Note: the PDK is modified. The flow below ran on IHP SG13G2 with a modified .lib file, in which the cells' delays, pin capacitances and power were randomly rescaled. The results are therefore not those of the original IHP SG13G2. The other PDK files (.lef, .gds, wire RC) are unchanged.

File: src/rtl/pe_cfg_seq.sv
// pe_cfg_seq: streams XID/YID scan chains from a word stream, loads LN config, then pulses PE enable.
//   clk/rst                       : clock, asynchronous active-high reset
//   start_i/abort_i               : start pulse (taken in IDLE only), abort to IDLE from any state
//   layer_config_i/ln_config_i/pe_mask_i : captured when start is accepted
//   cfg_valid_i/cfg_ready_o/cfg_data_i   : ID word stream, {opsum, ipsum, ifmap, filter} with filter in the LSBs
//   set_XID_o + *_XID_scan_in_o   : X scan shift, one per accepted word in LOAD_X
//   set_YID_o + *_YID_scan_in_o   : Y scan shift, one per accepted word in LOAD_Y
//   set_LN_o/LN_config_in_o       : one-cycle LN load
//   PE_en_o/PE_config_o           : one-cycle enable mask, captured layer config
//   busy_o/done_o                 : not idle, one-cycle completion pulse
module pe_cfg_seq #(
    parameter int NUMS_PE_ROW = 6,
    parameter int NUMS_PE_COL = 8,
    parameter int XID_BITS    = 4,
    parameter int YID_BITS    = 3,
    parameter int CONFIG_SIZE = 10
) (
    input  logic                               clk,
    input  logic                               rst,
    input  logic                               start_i,
    input  logic                               abort_i,
    input  logic [CONFIG_SIZE-1:0]             layer_config_i,
    input  logic [NUMS_PE_ROW-2:0]             ln_config_i,
    input  logic [NUMS_PE_ROW*NUMS_PE_COL-1:0] pe_mask_i,
    input  logic                               cfg_valid_i,
    output logic                               cfg_ready_o,
    input  logic [4*XID_BITS-1:0]              cfg_data_i,
    output logic                               set_XID_o,
    output logic [XID_BITS-1:0]                filter_XID_scan_in_o,
    output logic [XID_BITS-1:0]                ifmap_XID_scan_in_o,
    output logic [XID_BITS-1:0]                ipsum_XID_scan_in_o,
    output logic [XID_BITS-1:0]                opsum_XID_scan_in_o,
    output logic                               set_YID_o,
    output logic [YID_BITS-1:0]                filter_YID_scan_in_o,
    output logic [YID_BITS-1:0]                ifmap_YID_scan_in_o,
    output logic [YID_BITS-1:0]                ipsum_YID_scan_in_o,
    output logic [YID_BITS-1:0]                opsum_YID_scan_in_o,
    output logic                               set_LN_o,
    output logic [NUMS_PE_ROW-2:0]             LN_config_in_o,
    output logic [NUMS_PE_ROW*NUMS_PE_COL-1:0] PE_en_o,
    output logic [CONFIG_SIZE-1:0]             PE_config_o,
    output logic                               busy_o,
    output logic                               done_o
);
    localparam int NPE = NUMS_PE_ROW * NUMS_PE_COL;
    typedef enum logic [2:0] {IDLE, LOAD_X, LOAD_Y, LOAD_LN, ENABLE} state_t;
    state_t                 state_q, state_d;
    logic [5:0]             cnt_q, cnt_d;
    logic [CONFIG_SIZE-1:0] cfg_q, cfg_d;
    logic [NUMS_PE_ROW-2:0] ln_q, ln_d;
    logic [NPE-1:0]         mask_q, mask_d;
    logic                   hs, last;
    // abort kills every strobe in the cycle it is seen
    assign cfg_ready_o = (state_q == LOAD_X || state_q == LOAD_Y) && !abort_i;
    assign hs          = cfg_valid_i && cfg_ready_o;
    assign last        = cnt_q == ((state_q == LOAD_X) ? 6'(NPE - 1) : 6'(NUMS_PE_ROW - 1));
    assign set_XID_o   = hs && state_q == LOAD_X;
    assign set_YID_o   = hs && state_q == LOAD_Y;
    assign set_LN_o    = state_q == LOAD_LN && !abort_i;
    assign done_o      = state_q == ENABLE && !abort_i;
    assign busy_o      = state_q != IDLE;
    assign PE_en_o        = done_o ? mask_q : '0;
    assign PE_config_o    = cfg_q;
    assign LN_config_in_o = set_LN_o ? ln_q : '0;
    assign filter_XID_scan_in_o = set_XID_o ? cfg_data_i[0*XID_BITS +: XID_BITS] : '0;
    assign ifmap_XID_scan_in_o  = set_XID_o ? cfg_data_i[1*XID_BITS +: XID_BITS] : '0;
    assign ipsum_XID_scan_in_o  = set_XID_o ? cfg_data_i[2*XID_BITS +: XID_BITS] : '0;
    assign opsum_XID_scan_in_o  = set_XID_o ? cfg_data_i[3*XID_BITS +: XID_BITS] : '0;
    assign filter_YID_scan_in_o = set_YID_o ? cfg_data_i[0*XID_BITS +: YID_BITS] : '0;
    assign ifmap_YID_scan_in_o  = set_YID_o ? cfg_data_i[1*XID_BITS +: YID_BITS] : '0;
    assign ipsum_YID_scan_in_o  = set_YID_o ? cfg_data_i[2*XID_BITS +: YID_BITS] : '0;
    assign opsum_YID_scan_in_o  = set_YID_o ? cfg_data_i[3*XID_BITS +: YID_BITS] : '0;
    always_comb begin
        state_d = state_q;
        cnt_d   = cnt_q;
        cfg_d   = cfg_q;
        ln_d    = ln_q;
        mask_d  = mask_q;
        if (abort_i) begin
            state_d = IDLE;
            cnt_d   = '0;
        end else begin
            case (state_q)
                IDLE: if (start_i) begin
                    state_d = LOAD_X;
                    cnt_d   = '0;
                    cfg_d   = layer_config_i;
                    ln_d    = ln_config_i;
                    mask_d  = pe_mask_i;
                end
                LOAD_X, LOAD_Y: if (hs) begin
                    cnt_d = last ? '0 : cnt_q + 6'd1;
                    if (last) state_d = (state_q == LOAD_X) ? LOAD_Y : LOAD_LN;
                end
                LOAD_LN: state_d = ENABLE;
                default: state_d = IDLE;
            endcase
        end
    end
    always_ff @(posedge clk or posedge rst) begin
        if (rst) begin
            state_q <= IDLE;
            cnt_q   <= '0;
            cfg_q   <= '0;
            ln_q    <= '0;
            mask_q  <= '0;
        end else begin
            state_q <= state_d;
            cnt_q   <= cnt_d;
            cfg_q   <= cfg_d;
            ln_q    <= ln_d;
            mask_q  <= mask_d;
        end
    end
endmodule

File: config.mk
export PLATFORM = ihp-sg13g2
export DESIGN_NAME = pe_cfg_seq
export DESIGN_NICKNAME = d
export VERILOG_FILES = /design/src/rtl/pe_cfg_seq.sv
export SDC_FILE = /design/constraint.sdc
export NUM_CORES = 1
export LEC_CHECK = 0
export ABC_CLOCK_PERIOD_IN_PS = 1700
export BUFFER_PORTS_ARGS = -buffer_cell sg13g2_buf_2
export CAP_MARGIN = 20
export CELL_PAD_IN_SITES_DETAIL_PLACEMENT = 1
export CELL_PAD_IN_SITES_GLOBAL_PLACEMENT = 1
export CORE_MARGIN = 18
export CORE_UTILIZATION = 37
export CTS_CLUSTER_DIAMETER = 120
export DETAILED_ROUTE_END_ITERATION = 12
export LIB_FILES = /design/modified/sg13g2_stdcell_typ_1p20V_25C.lib
export PLACE_DENSITY = 0.77
export SKIP_CTS_REPAIR_TIMING = 1
export SLEW_MARGIN = 25
export SYNTH_ARGS = -nofsm -noshare
export SYNTH_HDL_FRONTEND = slang
export SYNTH_SLANG_ARGS = --single-unit
export TNS_END_PERCENT = 20
File: constraint.sdc
create_clock -name clk -period 1.7 [get_ports clk]
set_input_delay 0.17 -clock clk [delete_from_list [all_inputs] [get_ports clk]]
set_output_delay 0.17 -clock clk [all_outputs]
set_load 0.02 [all_outputs]
File: ihp-sg13g2_excerpts/config.mk
# From ihp-sg13g2/config.mk (excerpt)
# A value set with ?= is a default, which the design's own settings replace.
export DONT_USE_CELLS += \
sg13g2_lgcp_1 \
sg13g2_sighold \
sg13g2_slgcp_1 \
sg13g2_dfrbp_2
export CORE_MARGIN ?= 17.5
export PLACE_DENSITY ?= 0.65
export MIN_ROUTING_LAYER    ?= Metal2
export MAX_ROUTING_LAYER    ?= Metal5
File: ihp-sg13g2_excerpts/tech.lef
# From ihp-sg13g2/lef/sg13g2_tech.lef (excerpt)
LAYER Metal2
  TYPE ROUTING ;
  DIRECTION VERTICAL ;
  PITCH 0.48 ;
  WIDTH 0.20 ;
END Metal2
LAYER Metal3
  TYPE ROUTING ;
  DIRECTION HORIZONTAL ;
  PITCH 0.42 ;
  WIDTH 0.20 ;
END Metal3
LAYER Metal4
  TYPE ROUTING ;
  DIRECTION VERTICAL ;
  PITCH 0.48 ;
  WIDTH 0.20 ;
END Metal4
LAYER Metal5
  TYPE ROUTING ;
  DIRECTION HORIZONTAL ;
  PITCH 0.42 ;
  WIDTH 0.20 ;
END Metal5
# From ihp-sg13g2/lef/sg13g2_stdcell.lef (excerpt)
SITE CoreSite
  CLASS CORE ;
  SIZE 0.48 BY 3.78 ;
END CoreSite
File: ihp-sg13g2_excerpts/setRC.tcl
# From ihp-sg13g2/setRC.tcl (excerpt)
# Resistance in kohm and capacitance in pF, per um of wire. Final timing uses extracted values instead.
set_layer_rc -layer Metal2 -resistance 2.53519E-03 -capacitance 1.69121E-04
set_layer_rc -layer Metal3 -resistance 1.54329E-03 -capacitance 1.82832E-04
set_layer_rc -layer Metal4 -resistance 6.31424E-04 -capacitance 1.66454E-04
set_layer_rc -layer Metal5 -resistance 6.84051E-04 -capacitance 8.57431E-05
set_wire_rc -signal -resistance 2.07259E-03 -capacitance 1.73072E-04
set_wire_rc -clock -resistance 2.48603E-03 -capacitance 1.44812E-04
File: ihp-sg13g2_excerpts/modified/cells.lib
/* modified .lib: these are not the original PDK's values */
/* An excerpt, not the whole library; the values are the modified ones that the flow read. It holds,
   for a selection of cell families, the type with the most instances after synthesis of the first
   run. Some cells of the worst setup path after synthesis of the first run are included. Some of
   that path's arcs have their delay table, with only the index points near the path's slews and
   loads. Further tables are examples, with their first few index points only. Everything else is
   left out. */
/* /design/modified/sg13g2_stdcell_typ_1p20V_25C.lib (modified) */
library (sg13g2_stdcell_typ_1p20V_25C) {
  delay_model : table_lookup;
  capacitive_load_unit (1,pf);
  leakage_power_unit : "1pW";
  time_unit : "1ns";
  voltage_unit : "1V";
  input_threshold_pct_fall : 50;
  input_threshold_pct_rise : 50;
  nom_voltage : 1.2;
  output_threshold_pct_fall : 50;
  output_threshold_pct_rise : 50;
  slew_lower_threshold_pct_fall : 20;
  slew_lower_threshold_pct_rise : 20;
  slew_upper_threshold_pct_fall : 80;
  slew_upper_threshold_pct_rise : 80;
  power_lut_template (POWER_7x7ds1) {
    variable_1 : input_transition_time;
    variable_2 : total_output_net_capacitance;
  }
  lu_table_template (TIMING_DELAY_7x7ds1) {
    variable_1 : input_net_transition;
    variable_2 : total_output_net_capacitance;
  }
  power_lut_template (passive_POWER_7x1ds1) {
    variable_1 : input_transition_time;
  }
  cell (sg13g2_a21oi_1) {
    area : 9.072;
    cell_leakage_power : 135.083;
    pin (Y) {
      direction : "output";
      function : "!((A1*A2)+B1)";
    }
    pin (A1) {
      direction : "input";
      capacitance : 0.00217002;
    }
    pin (A2) {
      direction : "input";
      capacitance : 0.00219563;
    }
    pin (B1) {
      direction : "input";
      capacitance : 0.00207237;
    }
  }
  cell (sg13g2_a21oi_2) {
    area : 14.5152;
    pin (Y) {
      direction : "output";
      function : "!((A1*A2)+B1)";
      timing () {
        related_pin : "A2";
        timing_sense : negative_unate;
        timing_type : combinational;
        cell_rise (TIMING_DELAY_7x7ds1) {
          index_1 ("0.0186, 0.0966");
          index_2 ("0.001, 0.0468");
          values ( \
            "0.0785329, 0.286013", \
            "0.120965, 0.337038" \
          );
        }
      }
    }
    pin (A1) {
      direction : "input";
      capacitance : 0.00418539;
    }
    pin (A2) {
      direction : "input";
      capacitance : 0.0043778;
    }
    pin (B1) {
      direction : "input";
      capacitance : 0.00406088;
    }
  }
  cell (sg13g2_and2_1) {
    area : 9.072;
    cell_leakage_power : 110.088;
    pin (X) {
      direction : "output";
      function : "(A*B)";
      timing () {
        related_pin : "B";
        timing_sense : positive_unate;
        timing_type : combinational;
        cell_rise (TIMING_DELAY_7x7ds1) {
          index_1 ("0.0186, 0.0966, 0.174");
          index_2 ("0.001, 0.0234, 0.039");
          values ( \
            "0.0744076, 0.146692, 0.192462", \
            "0.106871, 0.179985, 0.225813", \
            "0.129003, 0.203375, 0.249263" \
          );
        }
      }
      internal_power () {
        related_pin : "B";
        rise_power (POWER_7x7ds1) {
          index_1 ("0.0186, 0.0966, 0.174");
          index_2 ("0.001, 0.0234, 0.039");
          values ( \
            "0.00611864, 0.00643377, 0.00643561", \
            "0.0059256, 0.0062077, 0.00628313", \
            "0.00589043, 0.00612559, 0.00615281" \
          );
        }
      }
    }
    pin (A) {
      direction : "input";
      capacitance : 0.00246628;
    }
    pin (B) {
      direction : "input";
      capacitance : 0.00246004;
    }
  }
  cell (sg13g2_buf_4) {
    area : 14.5152;
    cell_leakage_power : 246.268;
    pin (X) {
      direction : "output";
      function : "A";
    }
    pin (A) {
      direction : "input";
      capacitance : 0.00303576;
    }
  }
  cell (sg13g2_buf_8) {
    area : 23.5872;
    pin (X) {
      direction : "output";
      function : "A";
      timing () {
        related_pin : "A";
        timing_sense : positive_unate;
        timing_type : combinational;
        cell_rise (TIMING_DELAY_7x7ds1) {
          index_1 ("0.0186, 0.0966");
          index_2 ("0.001, 0.1872");
          values ( \
            "0.0664858, 0.153166", \
            "0.111477, 0.199557" \
          );
        }
      }
    }
    pin (A) {
      direction : "input";
      capacitance : 0.00702394;
    }
  }
  cell (sg13g2_dfrbpq_1) {
    area : 48.9888;
    cell_leakage_power : 505.411;
    pin (Q) {
      direction : "output";
      function : "IQ";
      timing () {
        related_pin : "CLK";
        timing_sense : non_unate;
        timing_type : rising_edge;
        cell_rise (TIMING_DELAY_7x7ds1) {
          index_1 ("0.0186, 0.0966, 0.174");
          index_2 ("0.001, 0.0234, 0.039");
          values ( \
            "0.204769, 0.290238, 0.346982", \
            "0.253987, 0.34021, 0.397106", \
            "0.287613, 0.373677, 0.430559" \
          );
        }
      }
    }
    pin (CLK) {
      direction : "input";
      capacitance : 0.00199417;
      internal_power () {
        rise_power (passive_POWER_7x1ds1) {
          index_1 ("0.0186, 0.0966");
          values ( \
            "0.00905838, 0.00874161" \
          );
        }
      }
    }
    pin (D) {
      direction : "input";
      capacitance : 0.00102213;
    }
    pin (RESET_B) {
      direction : "input";
      capacitance : 0.0036624;
    }
    ff (IQ,IQN) {
      clear : "RESET_B'";
      clocked_on : "CLK";
      next_state : "D";
    }
  }
  cell (sg13g2_inv_1) {
    area : 5.4432;
    cell_leakage_power : 57.3329;
    pin (Y) {
      direction : "output";
      function : "!(A)";
      timing () {
        related_pin : "A";
        timing_sense : negative_unate;
        timing_type : combinational;
        cell_rise (TIMING_DELAY_7x7ds1) {
          index_1 ("0.0186, 0.0966");
          index_2 ("0.001, 0.0234");
          values ( \
            "0.0236494, 0.0976314", \
            "0.0458084, 0.146486" \
          );
        }
      }
    }
    pin (A) {
      direction : "input";
      capacitance : 0.00289612;
    }
  }
  cell (sg13g2_mux2_1) {
    area : 18.144;
    cell_leakage_power : 283.29;
    pin (X) {
      direction : "output";
      function : "(!S*A0)+(S*A1)";
      timing () {
        related_pin : "A0";
        timing_sense : positive_unate;
        timing_type : combinational;
        cell_rise (TIMING_DELAY_7x7ds1) {
          index_1 ("0.0186, 0.0966, 0.174");
          index_2 ("0.001, 0.0234");
          values ( \
            "0.136862, 0.2592", \
            "0.198384, 0.321299", \
            "0.240249, 0.364711" \
          );
        }
      }
      internal_power () {
        related_pin : "S";
        rise_power (POWER_7x7ds1) {
          index_1 ("0.0186, 0.0966");
          index_2 ("0.001, 0.0234, 0.039");
          values ( \
            "0.00635374, 0.00662016, 0.00663941", \
            "0.0062898, 0.00654271, 0.00658359" \
          );
        }
      }
    }
    pin (A0) {
      direction : "input";
      capacitance : 0.00283616;
    }
    pin (A1) {
      direction : "input";
      capacitance : 0.0029423;
    }
    pin (S) {
      direction : "input";
      capacitance : 0.00515132;
    }
  }
  cell (sg13g2_nand2_1) {
    area : 7.2576;
    cell_leakage_power : 109.682;
    pin (Y) {
      direction : "output";
      function : "!(A*B)";
    }
    pin (A) {
      direction : "input";
      capacitance : 0.00256848;
    }
    pin (B) {
      direction : "input";
      capacitance : 0.00265053;
    }
  }
  cell (sg13g2_nand2b_1) {
    area : 9.072;
    pin (Y) {
      direction : "output";
      function : "!(!A_N*B)";
      timing () {
        related_pin : "B";
        timing_sense : negative_unate;
        timing_type : combinational;
        cell_fall (TIMING_DELAY_7x7ds1) {
          index_1 ("0.0186, 0.0966");
          index_2 ("0.001, 0.0234, 0.039");
          values ( \
            "0.0484549, 0.169608, 0.251471", \
            "0.0782964, 0.214996, 0.298044" \
          );
        }
      }
    }
    pin (A_N) {
      direction : "input";
      capacitance : 0.00199554;
    }
    pin (B) {
      direction : "input";
      capacitance : 0.00269258;
    }
  }
  cell (sg13g2_nor2_1) {
    area : 7.2576;
    cell_leakage_power : 84.582;
    pin (Y) {
      direction : "output";
      function : "!(A+B)";
      timing () {
        related_pin : "A";
        timing_sense : negative_unate;
        timing_type : combinational;
        cell_rise (TIMING_DELAY_7x7ds1) {
          index_1 ("0.0186, 0.0966");
          index_2 ("0.001, 0.0234");
          values ( \
            "0.0419479, 0.172917", \
            "0.0656106, 0.20404" \
          );
        }
      }
    }
    pin (A) {
      direction : "input";
      capacitance : 0.00322312;
    }
    pin (B) {
      direction : "input";
      capacitance : 0.0030942;
    }
  }
  cell (sg13g2_o21ai_1) {
    area : 9.072;
    cell_leakage_power : 189.96;
    pin (Y) {
      direction : "output";
      function : "!((A1+A2)*B1)";
      timing () {
        related_pin : "A1";
        timing_sense : negative_unate;
        timing_type : combinational;
        cell_rise (TIMING_DELAY_7x7ds1) {
          index_1 ("0.0186, 0.0966");
          index_2 ("0.001, 0.0234");
          values ( \
            "0.0721888, 0.241517", \
            "0.102976, 0.276515" \
          );
        }
      }
    }
    pin (A1) {
      direction : "input";
      capacitance : 0.00252866;
    }
    pin (A2) {
      direction : "input";
      capacitance : 0.00250545;
    }
    pin (B1) {
      direction : "input";
      capacitance : 0.00240722;
    }
  }
  cell (sg13g2_or3_1) {
    area : 12.7008;
    cell_leakage_power : 118.265;
    pin (X) {
      direction : "output";
      function : "(A+B+C)";
      timing () {
        related_pin : "A";
        timing_sense : positive_unate;
        timing_type : combinational;
        cell_rise (TIMING_DELAY_7x7ds1) {
          index_1 ("0.0186, 0.0966");
          index_2 ("0.001, 0.0234, 0.039");
          values ( \
            "0.0632653, 0.129553, 0.172389", \
            "0.103333, 0.170007, 0.212804" \
          );
        }
      }
    }
    pin (A) {
      direction : "input";
      capacitance : 0.00272394;
    }
    pin (B) {
      direction : "input";
      capacitance : 0.00265401;
    }
    pin (C) {
      direction : "input";
      capacitance : 0.00252323;
    }
  }
  cell (sg13g2_xnor2_1) {
    area : 14.5152;
    cell_leakage_power : 247.354;
    pin (Y) {
      direction : "output";
      function : "!(A^B)";
      timing () {
        related_pin : "A";
        timing_sense : non_unate;
        timing_type : combinational;
        cell_rise (TIMING_DELAY_7x7ds1) {
          index_1 ("0.0186, 0.0966");
          index_2 ("0.001, 0.0234, 0.039");
          values ( \
            "0.069083, 0.236747, 0.350961", \
            "0.104061, 0.2776, 0.392276" \
          );
        }
      }
    }
    pin (A) {
      direction : "input";
      capacitance : 0.00528448;
    }
    pin (B) {
      direction : "input";
      capacitance : 0.00478301;
    }
  }
}
Results with the modified .lib:
# Use of the excerpt's cells after synthesis of the first run
[synth_cell_usage]
columns = ["cell", "n", "total_area_um2"]
rows = [
  ["and2_1", 81, 734.8],
  ["dfrbpq_1", 72, 3527.2],
  ["mux2_1", 64, 1161.2],
  ["nor2_1", 8, 58.1],
  ["buf_4", 7, 101.6],
  ["a21oi_1", 5, 45.4],
  ["inv_1", 5, 27.2],
  ["nand2_1", 4, 29.0],
  ["xnor2_1", 3, 43.5],
  ["buf_8", 2, 47.2],
  ["nand2b_1", 2, 18.1],
  ["o21ai_1", 2, 18.1],
  ["a21oi_2", 1, 14.5],
  ["or3_1", 1, 12.7],
  ["other types (15)", 35, 361.1],
  ["total", 292, 6199.8],
]

# Worst setup path after synthesis of the first run, arc by arc
# No wires, ideal clock.
[synth_path_start]
path_kind = "flip-flop to output port"
launch_clk_at_ns = 0.0000
[synth_path_arcs]
columns = ["cell", "pins", "edge_in_out", "input_transition_ns", "fanout", "output_load_pF", "arc_delay_ns", "t_out_ns"]
rows = [
  ["dfrbpq_1", "CLK to Q", "rise to rise", 0.0000, 2, 0.0123, 0.2362, 0.2362],
  ["buf_8", "A to X", "rise to rise", 0.0795, 10, 0.0307, 0.1156, 0.3518],
  ["nand2b_1", "B to Y", "rise to fall", 0.0373, 3, 0.0093, 0.1019, 0.4537],
  ["a21oi_2", "A2 to Y", "fall to rise", 0.0876, 4, 0.0276, 0.2410, 0.6946],
  ["and3_1", "C to X", "rise to rise", 0.2178, 4, 0.0097, 0.2018, 0.8964],
  ["buf_2", "A to X", "rise to rise", 0.0632, 10, 0.0426, 0.1687, 1.0651],
  ["and2_1", "B to X", "rise to rise", 0.1146, 1, 0.0200, 0.1743, 1.2394],
]
[synth_path_end]
arrival_time_ns = 1.2394
required_ns = 1.5300
path_slack_ns = 0.2906

Results with the modified .lib:
==> results.txt, run 1 <==
- In this run the register-to-register setup slack is 0.11 ns.
- In the routed layout, each cell is associated on average with a via count of 5.29.
- The tightest hold path in the finished design has a slack of 0.0856 ns.
* Count of buffers from port buffering: 180
- The initial antenna violation count came to 0.
* Flip-flop and latch count after synthesis: 72
- Pin count of the biggest net entering global routing: 17
* N_taps: 0
- Worst Path Required: 1.53 ns
* Run status: finished, violations left
- Num Clock Sinks: 72
- Clock latency reported for the late side of the worst-skew pair: 0.37 ns
- The die covers 27400 um^2.
- The repair_antennas step left the layout with diodes totalling 0.
- The max-fanout violation count is 1.
- First-pass GRT wire length: 22400 um
- Summing every instance area after synthesis gives 6200 um^2.
- The critical path in this run is classified as reg -> out.
- At the pin with the least slew margin, the transition time is 0.365 ns.
* Worst-case vdd ir drop: 5640 uV
- The total overflow left after global routing is 0.
- Most frequent cells in the layout: sg13g2_buf_2, sg13g2_and2_1, sg13g2_dfrbpq_1
- The worst hold path belongs to the class in -> reg.
- Setup slack on the critical path of the routed design comes to -0.0777 ns.
- Pin placement for this block handled 181 I/O pins.
- Arrival time reported for the critical path endpoint: 1.61 ns
- Storage element area: 3530 um^2
* CTS H-Tree Depth: 4
- Clock-pin slew was measured on the worst setup and hold paths at 0.04 ns.
* Achievable clock frequency: 0.563 GHz
- After filler insertion, the fill cell instance count of the layout stands at 1070.
- Half-perimeter wire length after detailed placement: 12700 um
- Worst clock skew: 0.00409 ns
- Setup violations remaining at the end of the flow were counted as 28.
* Clock tree from TritonCTS: built
- Along the worst hold path, the cell count comes to 2.
- Number of buffers on the longest clock path: 2
* Worst hold path endpoint: mask_q[37]$_DFFE_PP0P_
- Warning count from the yosys run: 1
- Share of post-route cells with drive strength above 1: 44.0%
- In the final timing run, aggregate negative setup slack is -1.09 ns.
- Summing the sequential cell areas from Yosys gives 56.9% of the chip area.
- Gr usage total: 7.50%
* Area of combinational cells with multiple inputs: 2430 um^2
- Wires add up to 15800 um.
- Once detail routing completed, the nets flagged for antenna violations numbered 0.
- Hold path startpoint: pe_mask_i[37]
* Final slew viol count: 0
- Most frequent standard cell in the layout excluding fill and tap cells: sg13g2_buf_2
- The checks that failed: max-fanout violations, negative setup slack.
- Once the floorplan was initialized, standard cells occupied 37.4% of the core.
- Vias in the first global route: 3196
- Number of cell rows: 34
- The final layout contains 607 nets.
* Final hold violation count: 0
- Each instance of the synthesized netlist takes up on average 21.2 um^2.
* Unrepaired setup endpoints after global routing: yes
- Before antenna repair, the detailed router went through 4 iterations.
- Synthesized netlist net count: 376
* Critical Path End Type: output port
- Static Leakage: 591 nW
- Critical path fanouts, max: 8
* Total CTS buffers: 17
- In this run the horizontal extent of the chip is 165 um.
- The worst setup path is launched from a register.
- Counting cells, the worst reg-to-reg path comes to 7.
- Die Span Y: 165 um
- The tool flagged a number of max-cap violations equal to 0.
- Gate count after technology mapping: 292
- Power per unit of standard cell area: 433 nW/um^2
* Worst setup slack before clock tree synthesis: 0.115 ns
* Relative slew slack: 85.4%
* Count of cell types in the netlist: 29
- The worst register-to-register path begins at state_q[0]$_DFFE_PP0P_.
- Fin crit period: 1.78 ns
- The floorplan step defined a core boundary enclosing 16600 um^2.
* Iteration-0 DRC Markers: 97
- Via total after detailed routing: 2799
* Tcrit/Tclk final: 105%
* Synth-to-layout area growth: 45.0%
* Avg WL per Cell: 29.9 um
* Final estimated routing congestion in global placement: 0.584
* Library cell used as clock root buffer: sg13g2_buf_4
- In this run the critical register-to-register path is captured at cnt_q[2]$_DFFE_PP0P_.
* Count of unresolved DRC violations after routing: 0
## sequential cells by signal (all words and copies together), names as in the netlist
name         flops
state_q          3
PE_config_o     10
mask_q          48
ln_q             5
cnt_q            6
## per-stage QoR
step	cells	utilization (%)	total power, mW	area (um^2)
after floorplan	292	-	2.45	6200
after global placement	497	47.8	2.62	7930
after detailed placement	497	47.8	2.64	7930
after CTS	522	50.6	3.91	8400
after global routing	529	54.2	4.06	8990
final	529	54.2	3.89	8990
## metal layers
layer   up-vias  global-route usage [%]  wire (um)
Metal5        -                       0          0
Metal4        0                       0         16
Metal3        6                    13.2       7480
Metal2     1293                    17.3       8310
Metal1     1500                       -          -
## synth_stat cells
master           number  area share, %
sg13g2_mux2_1        64             19
sg13g2_nand3b_1       2           0.41
sg13g2_or3_1          1           0.20
sg13g2_a221oi_1       1           0.23
sg13g2_and3_1         3           0.61
sg13g2_dfrbpq_1      72             57
sg13g2_nand3_1        3           0.44
sg13g2_o21ai_1        2           0.29
sg13g2_xnor2_1        3           0.70
sg13g2_nor2_2         1           0.18
sg13g2_a21oi_1        5           0.73
sg13g2_inv_1          5           0.44
sg13g2_nand2_1        4           0.47
sg13g2_buf_2          3           0.44
sg13g2_nand2b_1       2           0.29
sg13g2_nor4_2         1           0.35
sg13g2_buf_8          2           0.76
sg13g2_buf_4          7            1.6
sg13g2_a21oi_2        1           0.23
sg13g2_and2_1        81             12
sg13g2_nor3_1         6           0.88
sg13g2_nor2b_1        3           0.44
sg13g2_nor2_1         8           0.94
sg13g2_or2_1          1           0.15
sg13g2_buf_1          6           0.70
sg13g2_a21o_1         2           0.41
sg13g2_nand4_1        1           0.18
sg13g2_xor2_1         1           0.23
sg13g2_nor4_1         1           0.18
## critical path: stages (launching register included)
cell and delay (ns):
sg13g2_dfrbpq_2 0.26, sg13g2_buf_8 0.10, sg13g2_nand2b_1 0.13, sg13g2_a21oi_2 0.19, sg13g2_and3_2 0.22, sg13g2_buf_8 0.11, sg13g2_and2_1 0.12, sg13g2_buf_8 0.11
## report_power, final
part	internal (mW)	switching, mW
clock network	0.877	0.385
logic	0.219	0.152
registers	2.16	0.101
total	3.26	0.639
## how the worst max path moves through the flow
| stage | start | endpoint | slack [ns] | cells past startpoint |
|---|---|---|---|---|
| global placement | state_q[0]$_DFFE_PP0P_ | cnt_q[2]$_DFFE_PP0P_ | 0.17 | 6 |
| global route | state_q[0]$_DFFE_PP0P_ | ifmap_YID_scan_in_o[1] | -0.18 | 7 |
| CTS | state_q[0]$_DFFE_PP0P_ | ifmap_YID_scan_in_o[2] | -0.30 | 7 |
| finish | state_q[0]$_DFFE_PP0P_ | ifmap_YID_scan_in_o[1] | -0.08 | 7 |
| detailed placement | state_q[2]$_DFFE_PP0P_ | PE_config_o[7]$_DFFE_PP0P_ | 0.12 | 5 |
| floorplan | rst | PE_config_o[0]$_DFFE_PP0P_ | 0.15 | 1 |
## cell families after synthesis
family          synth area share [%]
compound gates                  1.90
xor+xnor                       0.936
buf+inv                         3.98
flops                           56.9
mux                             18.7
simple gates                    17.6
## cell type report
type / instances / share of cell area (%)
sequential: 72 / 39.3
timing repair buffer: 230 / 28.1
clock buffer: 25 / 5.17
inverter: 5 / 0.343
multi-input combinational: 197 / 27.1
Power figures use the tool's default switching activity.
==> run 2, diff against run 1 <==
--- a/config.mk
+++ b/config.mk
@@ -17,6 +17,7 @@
 export LIB_FILES = /design/modified/sg13g2_stdcell_typ_1p20V_25C.lib
 export PLACE_DENSITY = 0.77
 export SKIP_CTS_REPAIR_TIMING = 1
+export SKIP_LAST_GASP = 1
 export SLEW_MARGIN = 25
 export SYNTH_ARGS = -nofsm -noshare
 export SYNTH_HDL_FRONTEND = slang
Results with the modified .lib:
==> run 2 against run 1 <==
  * The flow still finishes with violations (max-fanout violations, negative setup slack)
  * Flip-flop and latch count is the same
  * Combinational power is essentially flat
  * Cell count unchanged
  * Global-route usage stayed put
  * Total power decreased by 0.15%
  * Sequential share of layout area rose by 0.53 points
  * Largest cell class unchanged
  * Largest power group unchanged
==> results.txt, run 2 (synthesis gave the netlist of run 1 again) <==
- Iteration-0 DRC Markers: 99
- Share of total power in the clock network: 32.4%
- Final estimated routing congestion in global placement: 0.584
* Count of buffers from port buffering: 180
- The HPWL after detailed placement is 12700 um.
* Critical path fanouts, max: 8
- First-pass GRT wire length: 22400 um
- The worst setup path is launched from a register.
* Switching Share: 16.3%
- The analysis attributes to cell leakage a power of 600 nW.
- Counting instances, the worst hold path has a depth of 2.
- Clock tree from TritonCTS: built
- Count of unresolved DRC violations after routing: 0
- The critical path is of the reg -> out type.
- Standard cell core area: 16600 um^2
- Worst clock skew: 0.00411 ns
- Seq pwr share: 58.1%
* FF-to-FF path depth: 6
* Tcrit/Tclk final: 104%
* Most frequent standard cell in the layout excluding fill and tap cells: sg13g2_buf_2
- At the end of the flow, the number of nets in the layout was 607.
- Using the TritonRoute via totals, the vias-per-cell ratio works out to 5.31.
* Share of post-route cells with drive strength above 1: 42.7%
- Violations in the final reports: max-fanout violations, negative setup slack
- Once routing completed, OpenROAD measured the worst setup slack at -0.0724 ns.
* N_taps: 0
- Critical Path Most Common Cell: sg13g2_buf_8
* Avg WL per Cell: 29.9 um
* Reported net switching power: 0.635 mW
* Count of final setup violators: 28
- VDD sags by at most 5680 uV.
- Die Span Y: 165 um
- For this design, the slowest cell found on the critical path is sg13g2_dfrbpq_2.
- The min-delay analysis places its worst path in the category in -> reg.
- Number of cell rows: 34
- Combinational share of power: 9.5%
- For this run, the top clock speed supported by timing is 0.564 GHz.
- Adding up every negative setup slack in the final design gives -1.33 ns.
* Via total after detailed routing: 2807
- Unrepaired setup endpoints after global routing: yes
- For the pin with the worst max-slew slack, the measured transition is 0.365 ns.
- The initial antenna violation count came to 0.
* Antenna diode count: 0
* Pin count of the biggest net entering global routing: 17
- Stage delay of the slowest cell on the critical path: 0.26 ns
- Int Power: 3.25 mW
* Area of the die: 27400 um^2
- Synth-to-layout area growth: 43.0%
* Initial cell density of the core: 37.4%
- Residual antenna-violating net count after detailed routing: 0
- Largest register FFs: 48
- The floorplan step set the die width to 165 um.
- The number of global-route vias before repair came to 3196.
- The signal on the critical path passes through buf_8 > nand2b_1 > a21oi_2 > and3_2 > buf_8 > and2_1 > buf_8.
- Arrival time reported for the critical path endpoint: 1.60 ns
- Total CTS buffers: 17
- Critical Path End Type: output port
- Most frequent cells in the layout: sg13g2_buf_2, sg13g2_and2_1, sg13g2_dfrbpq_1
* Overall overflow remaining after global route: 0
* Clock latency reported for the late side of the worst-skew pair: 0.37 ns
- Number of maximum-capacitance violations: 0
* Count of boundary I/O pins: 181
- Final hold violation count: 0
* DRT Pass-1 Iters: 3
- In this run the number of H-tree levels came out at 4.
- The flow ran to the end, but the final reports show violations.
- Measured against its own limit, the worst slew margin works out to 85.4%.
* Num Clock Sinks: 72
- STA puts the critical path data required time at 1.53 ns.
* Final slew viol count: 0
- Library cell used as clock root buffer: sg13g2_buf_4
- CTS clk-pin slew, worst paths: 0.04 ns
- Fill cells in the final layout number 1070.
* Number of max-fanout violations in the final report: 1
- Cells fill 53.4% of the core in the end.
* Fin crit period: 1.77 ns
- In the global route stage, overall resource usage came out at 7.50%.
- In this run the power density over the cells is 439 nW/um^2.
* Number of buffers on the longest clock path: 2
- Most flop-heavy register: mask_q
- Summed over all layers, the routed wires come to 15800 um.
[run 2: cell types whose count changed in the layout (fill, tap and decap cells not counted)]
| cell | change |
|---|---|
| sg13g2_inv_1 | +1 |
| sg13g2_buf_1 | +6 |
| sg13g2_buf_2 | +2 |
| sg13g2_inv_2 | -1 |
| sg13g2_buf_4 | -1 |
| sg13g2_buf_8 | -7 |
[run 2: cell type report]
type	instances	area (um^2)	area share (%)
Sequential cell	72	3530	39.8
Clock buffer	25	464	5.24
Multi-Input combinational cell	197	2430	27.4
Inverter	5	29.0	0.327
Timing Repair Buffer	230	2410	27.2
[run 2: final timing paths]
check,from,endpoint,slack [ns]
max,state_q[0]$_DFFE_PP0P_,ifmap_YID_scan_in_o[2],-0.07
min,pe_mask_i[37],mask_q[37]$_DFFE_PP0P_,0.09
max reg2reg,state_q[0]$_DFFE_PP0P_,mask_q[15]$_DFFE_PP0P_,0.10
min reg2reg,state_q[1]$_DFFE_PP0P_,state_q[2]$_DFFE_PP0P_,0.43
max in group asynchronous,rst,PE_config_o[0]$_DFFE_PP0P_,0.95
min in group asynchronous,rst,mask_q[41]$_DFFE_PP0P_,0.18
[run 2: per-layer routing]
layer   track usage, %  vias up  routed length (um)
Metal4               0        0                  10
Metal3            13.2        4                7500
Metal5               0        -                   0
Metal1               -     1501                   -
Metal2            17.3     1302                8300
[run 2: power groups by stage]
| stage | clock (mW) | sequential (mW) | combinational [mW] |
|---|---|---|---|
| after floorplan | 0 | 2.27 | 0.179 |
| after global placement | 0 | 2.28 | 0.345 |
| after detailed placement | 0 | 2.28 | 0.362 |
| after CTS | 1.29 | 2.27 | 0.358 |
| after global routing | 1.36 | 2.29 | 0.405 |
| final | 1.26 | 2.26 | 0.368 |
[run 2: per-stage QoR]
| stage | hold slack (ns) | power, mW | worst slack [ns] | instances | area [um^2] |
|---|---|---|---|---|---|
| 2_1_floorplan | 0.326 | 2.45 | 0.149 | 292 | 6200 |
| 3_3_place_gp | 0.422 | 2.62 | 0.169 | 497 | 7930 |
| 3_5_place_dp | 0.433 | 2.64 | 0.115 | 497 | 7930 |
| 4_1_cts | 0.0676 | 3.91 | -0.296 | 522 | 8400 |
| 5_1_grt | 0.0531 | 4.05 | -0.175 | 529 | 8870 |
| 6_report | 0.0858 | 3.89 | -0.0724 | 529 | 8870 |
[run 2: worst max-delay path: cells and delay by family, from the launching register on]
family / cells / cell delay [ns]
flip-flops: 1 / 0.26
buffers and inverters: 3 / 0.32
AO/OA/AOI/OAI: 1 / 0.19
AND/OR/NAND/NOR: 3 / 0.46
==> run 3, diff against run 2 <==
--- a/config.mk
+++ b/config.mk
@@ -10,7 +10,7 @@
 export CAP_MARGIN = 20
 export CELL_PAD_IN_SITES_DETAIL_PLACEMENT = 1
 export CELL_PAD_IN_SITES_GLOBAL_PLACEMENT = 1
-export CORE_MARGIN = 18
+export CORE_MARGIN = 25
 export CORE_UTILIZATION = 37
 export CTS_CLUSTER_DIAMETER = 120
 export DETAILED_ROUTE_END_ITERATION = 12
Results with the modified .lib:
==> run 3 against run 2 <==
  * Sequential power about the same
  * Worst hold slack worse by 0.00098 ns
  * The flow still finishes with violations (max-fanout violations, negative setup slack)
  * Combinational power up 2%
  * Design area grew 1.4%
  * Register-to-register slack worse by 0.18 ns
  * Sequential share of layout area shrank 0.56 points
==> results.txt, run 3 (synthesis gave the netlist of run 1 again) <==
* Number of buffers on the longest clock path: 2
* Achievable clock frequency: 0.538 GHz
* Sort of element at the start of the critical path: register
- After the flow finishes, the layout carries non-filler instances totaling 539.
- Internal reg-to-reg setup slack: -0.08 ns
- Initial cell density of the core: 38.6%
- In the final design database the tool counted 617 nets.
* Count of buffers from port buffering: 180
- In this run switching power makes up 16.5% of total power.
- CP cell instances: buf_8 > nand2b_1 > a21oi_2 > and3_2 > buf_1 > and2_1 > buf_2
- The area growth from synthesis to layout is 45.1%.
- Area of combinational cells with multiple inputs: 2430 um^2
* Slew at the pin closest to its max-slew limit: 0.326 ns
- The count of final hold-check violations came to 0.
* Post-route standard cell area excluding fillers: 8990 um^2
- STA classifies the critical path endpoint as an output port.
- The number of global-route vias before repair is 3164.
- Relative slew slack: 87.0%
- Global routing consumed, over all layers together, 7.04% of the routing resources.
* Number of maximum-capacitance violations: 0
- Placed Instance Area: 7920 um^2
- The die is 179 um wide.
- Share of total power in the clock network: 32.5%
- Via total after detailed routing: 2906
- The number of antenna diodes in the final layout is 0.
- Clock latency reported for the late side of the worst-skew pair: 0.37 ns
- Once detailed placement completed, the half-perimeter wirelength came to 14200 um.
- After filler insertion, the fill cell instance count of the layout stands at 1029.
* Final slew viol count: 0
- Int Power: 3.26 mW
* Worst-case vdd ir drop: 4610 uV
* Startpoint of the most critical register-to-register path: state_q[0]$_DFFE_PP0P_
* Most flop-heavy register: mask_q
* Storage element area: 3530 um^2
- The share of total power dissipated in sequential elements is 57.9%.
- On the critical path, the stage with the largest delay is an instance of sg13g2_dfrbpq_2.
- Most frequent standard cell in the layout excluding fill and tap cells: sg13g2_buf_2
* DRT Pass-1 Iters: 4
- In the post-route analysis, the smallest setup slack over all paths is -0.159 ns.
* R2r endpoint: cnt_q[2]$_DFFE_PP0P_
- Die Span Y: 179 um
* Area of the die: 32200 um^2
- After layout, the worst path uses 109% of the clock period.
- In this run the remaining antenna-violating nets after routing total 0.
* Hold path startpoint: pe_mask_i[31]
* Count of boundary I/O pins: 181
- The H-tree was split into 4 levels.
* CTS clk-pin slew, worst paths: 0.04 ns
- Static Leakage: 546 nW
- Violations in the final reports: max-fanout violations, negative setup slack
- Number of cell rows: 33
- For the worst flop-to-flop path, the logic depth is 8.
- The max-fanout violation count came to 1.
- Stage delay of the slowest cell on the critical path: 0.27 ns
- Share of post-route cells with drive strength above 1: 42.9%
- After detailed routing, the average wire length per cell comes to 33.6 um.
- Arrival time reported for the critical path endpoint: 1.69 ns
- The flow ran to the end, but the final reports show violations.
* Clock tree from TritonCTS: built
- Setup violations remaining at the end of the flow were counted as 56.
- Setup repair after global routing could not meet its margin everywhere.
- The register with the most flip-flops in the layout has 48 of them.
- Measured on the finished design, the core utilization comes to 56.0%.
- Across the routed clock network, the largest skew measured is 0.00259 ns.
- Crit Path Class: reg -> out
- Num Clock Sinks: 72
* Placed Cells: 493
- For this run, design rule violations remaining after detail routing come to 0.
* Pin count of the biggest net entering global routing: 17
- Combinational share of power: 9.6%
- In this run, the number of DRC markers left after iteration 0 of detailed routing was 126.
- Across the placement rows, the number of tap cells is 0.
- After floorplanning, the core was sized to cover 16000 um^2.
- Library cell used as clock root buffer: sg13g2_buf_4
- In this run the power density over the cells is 434 nW/um^2.
* Reported net switching power: 0.643 mW
* Worst hold path endpoint: mask_q[31]$_DFFE_PP0P_
- Summing internal, switching and leakage power gives 3.90 mW.
* Critical path fanouts, max: 5
- The worst hold path belongs to the class in -> reg.
- Overall overflow remaining after global route: 0
* Total CTS buffers: 17
- First-pass GRT wire length: 24100 um
* Detailed-route vias per instance: 5.39
- Total routed wirelength: 18100 um
- Most frequent cells in the layout: sg13g2_buf_2, sg13g2_and2_1, sg13g2_dfrbpq_1
* Worst Path Required: 1.53 ns
- Cells on Worst Hold Path: 2
* Fin crit period: 1.86 ns
* Number of antenna violations at the first check in global routing: 0
* Final estimated routing congestion in global placement: 0.595
## run 3: power groups by stage
stage | clock, mW | combinational (mW) | sequential [mW]
2_1_floorplan | 0 | 0.179 | 2.27
3_3_place_gp | 0 | 0.348 | 2.27
3_5_place_dp | 0 | 0.362 | 2.27
4_1_cts | 1.29 | 0.360 | 2.26
5_1_grt | 1.36 | 0.410 | 2.28
6_report | 1.27 | 0.375 | 2.26
## run 3: how the worst max path moves through the flow
stage	startpoint	to	slack [ns]	depth (start not counted)
after global routing	state_q[0]$_DFFE_PP0P_	ipsum_YID_scan_in_o[0]	-0.28	7
after CTS	state_q[2]$_DFFE_PP0P_	PE_en_o[33]	-0.38	6
after detailed placement	state_q[2]$_DFFE_PP0P_	PE_config_o[4]$_DFFE_PP0P_	0.02	6
after floorplan	rst	PE_config_o[0]$_DFFE_PP0P_	0.15	1
after global placement	state_q[2]$_DFFE_PP0P_	PE_en_o[33]	0.10	6
final	state_q[0]$_DFFE_PP0P_	ipsum_YID_scan_in_o[0]	-0.16	7
## run 3: worst max-delay path: cells and delay by family (launching register included)
kind            cells  cell delay [ns]
compound gates      1             0.20
buf+inv             3             0.37
flops               1             0.27
simple gates        3             0.48
## run 3: layer usage
metal	track usage [%]	up-vias	wire length [um]
Metal1	-	1525	-
Metal3	11.4	32	8030
Metal4	0	0	156
Metal5	0	-	0
Metal2	17.4	1349	9940
## run 3: area by class of cell
class / count / area share (%)
Clock buffer: 25 / 5.16
Multi-Input combinational cell: 197 / 27.0
Sequential cell: 72 / 39.3
Inverter: 5 / 0.323
Timing Repair Buffer: 240 / 28.2
## run 3: metrics by stage
| stage | setup WS [ns] | hold slack (ns) | TNS (ns) |
|---|---|---|---|
| 6_report | -0.159 | 0.0848 | -3.73 |
| 5_1_grt | -0.276 | 0.0498 | -14.95 |
| 4_1_cts | -0.385 | 0.0705 | -18.77 |
| 3_5_place_dp | 0.0167 | 0.424 | 0 |
| 3_3_place_gp | 0.101 | 0.429 | 0 |
| 2_1_floorplan | 0.149 | 0.326 | 0 |
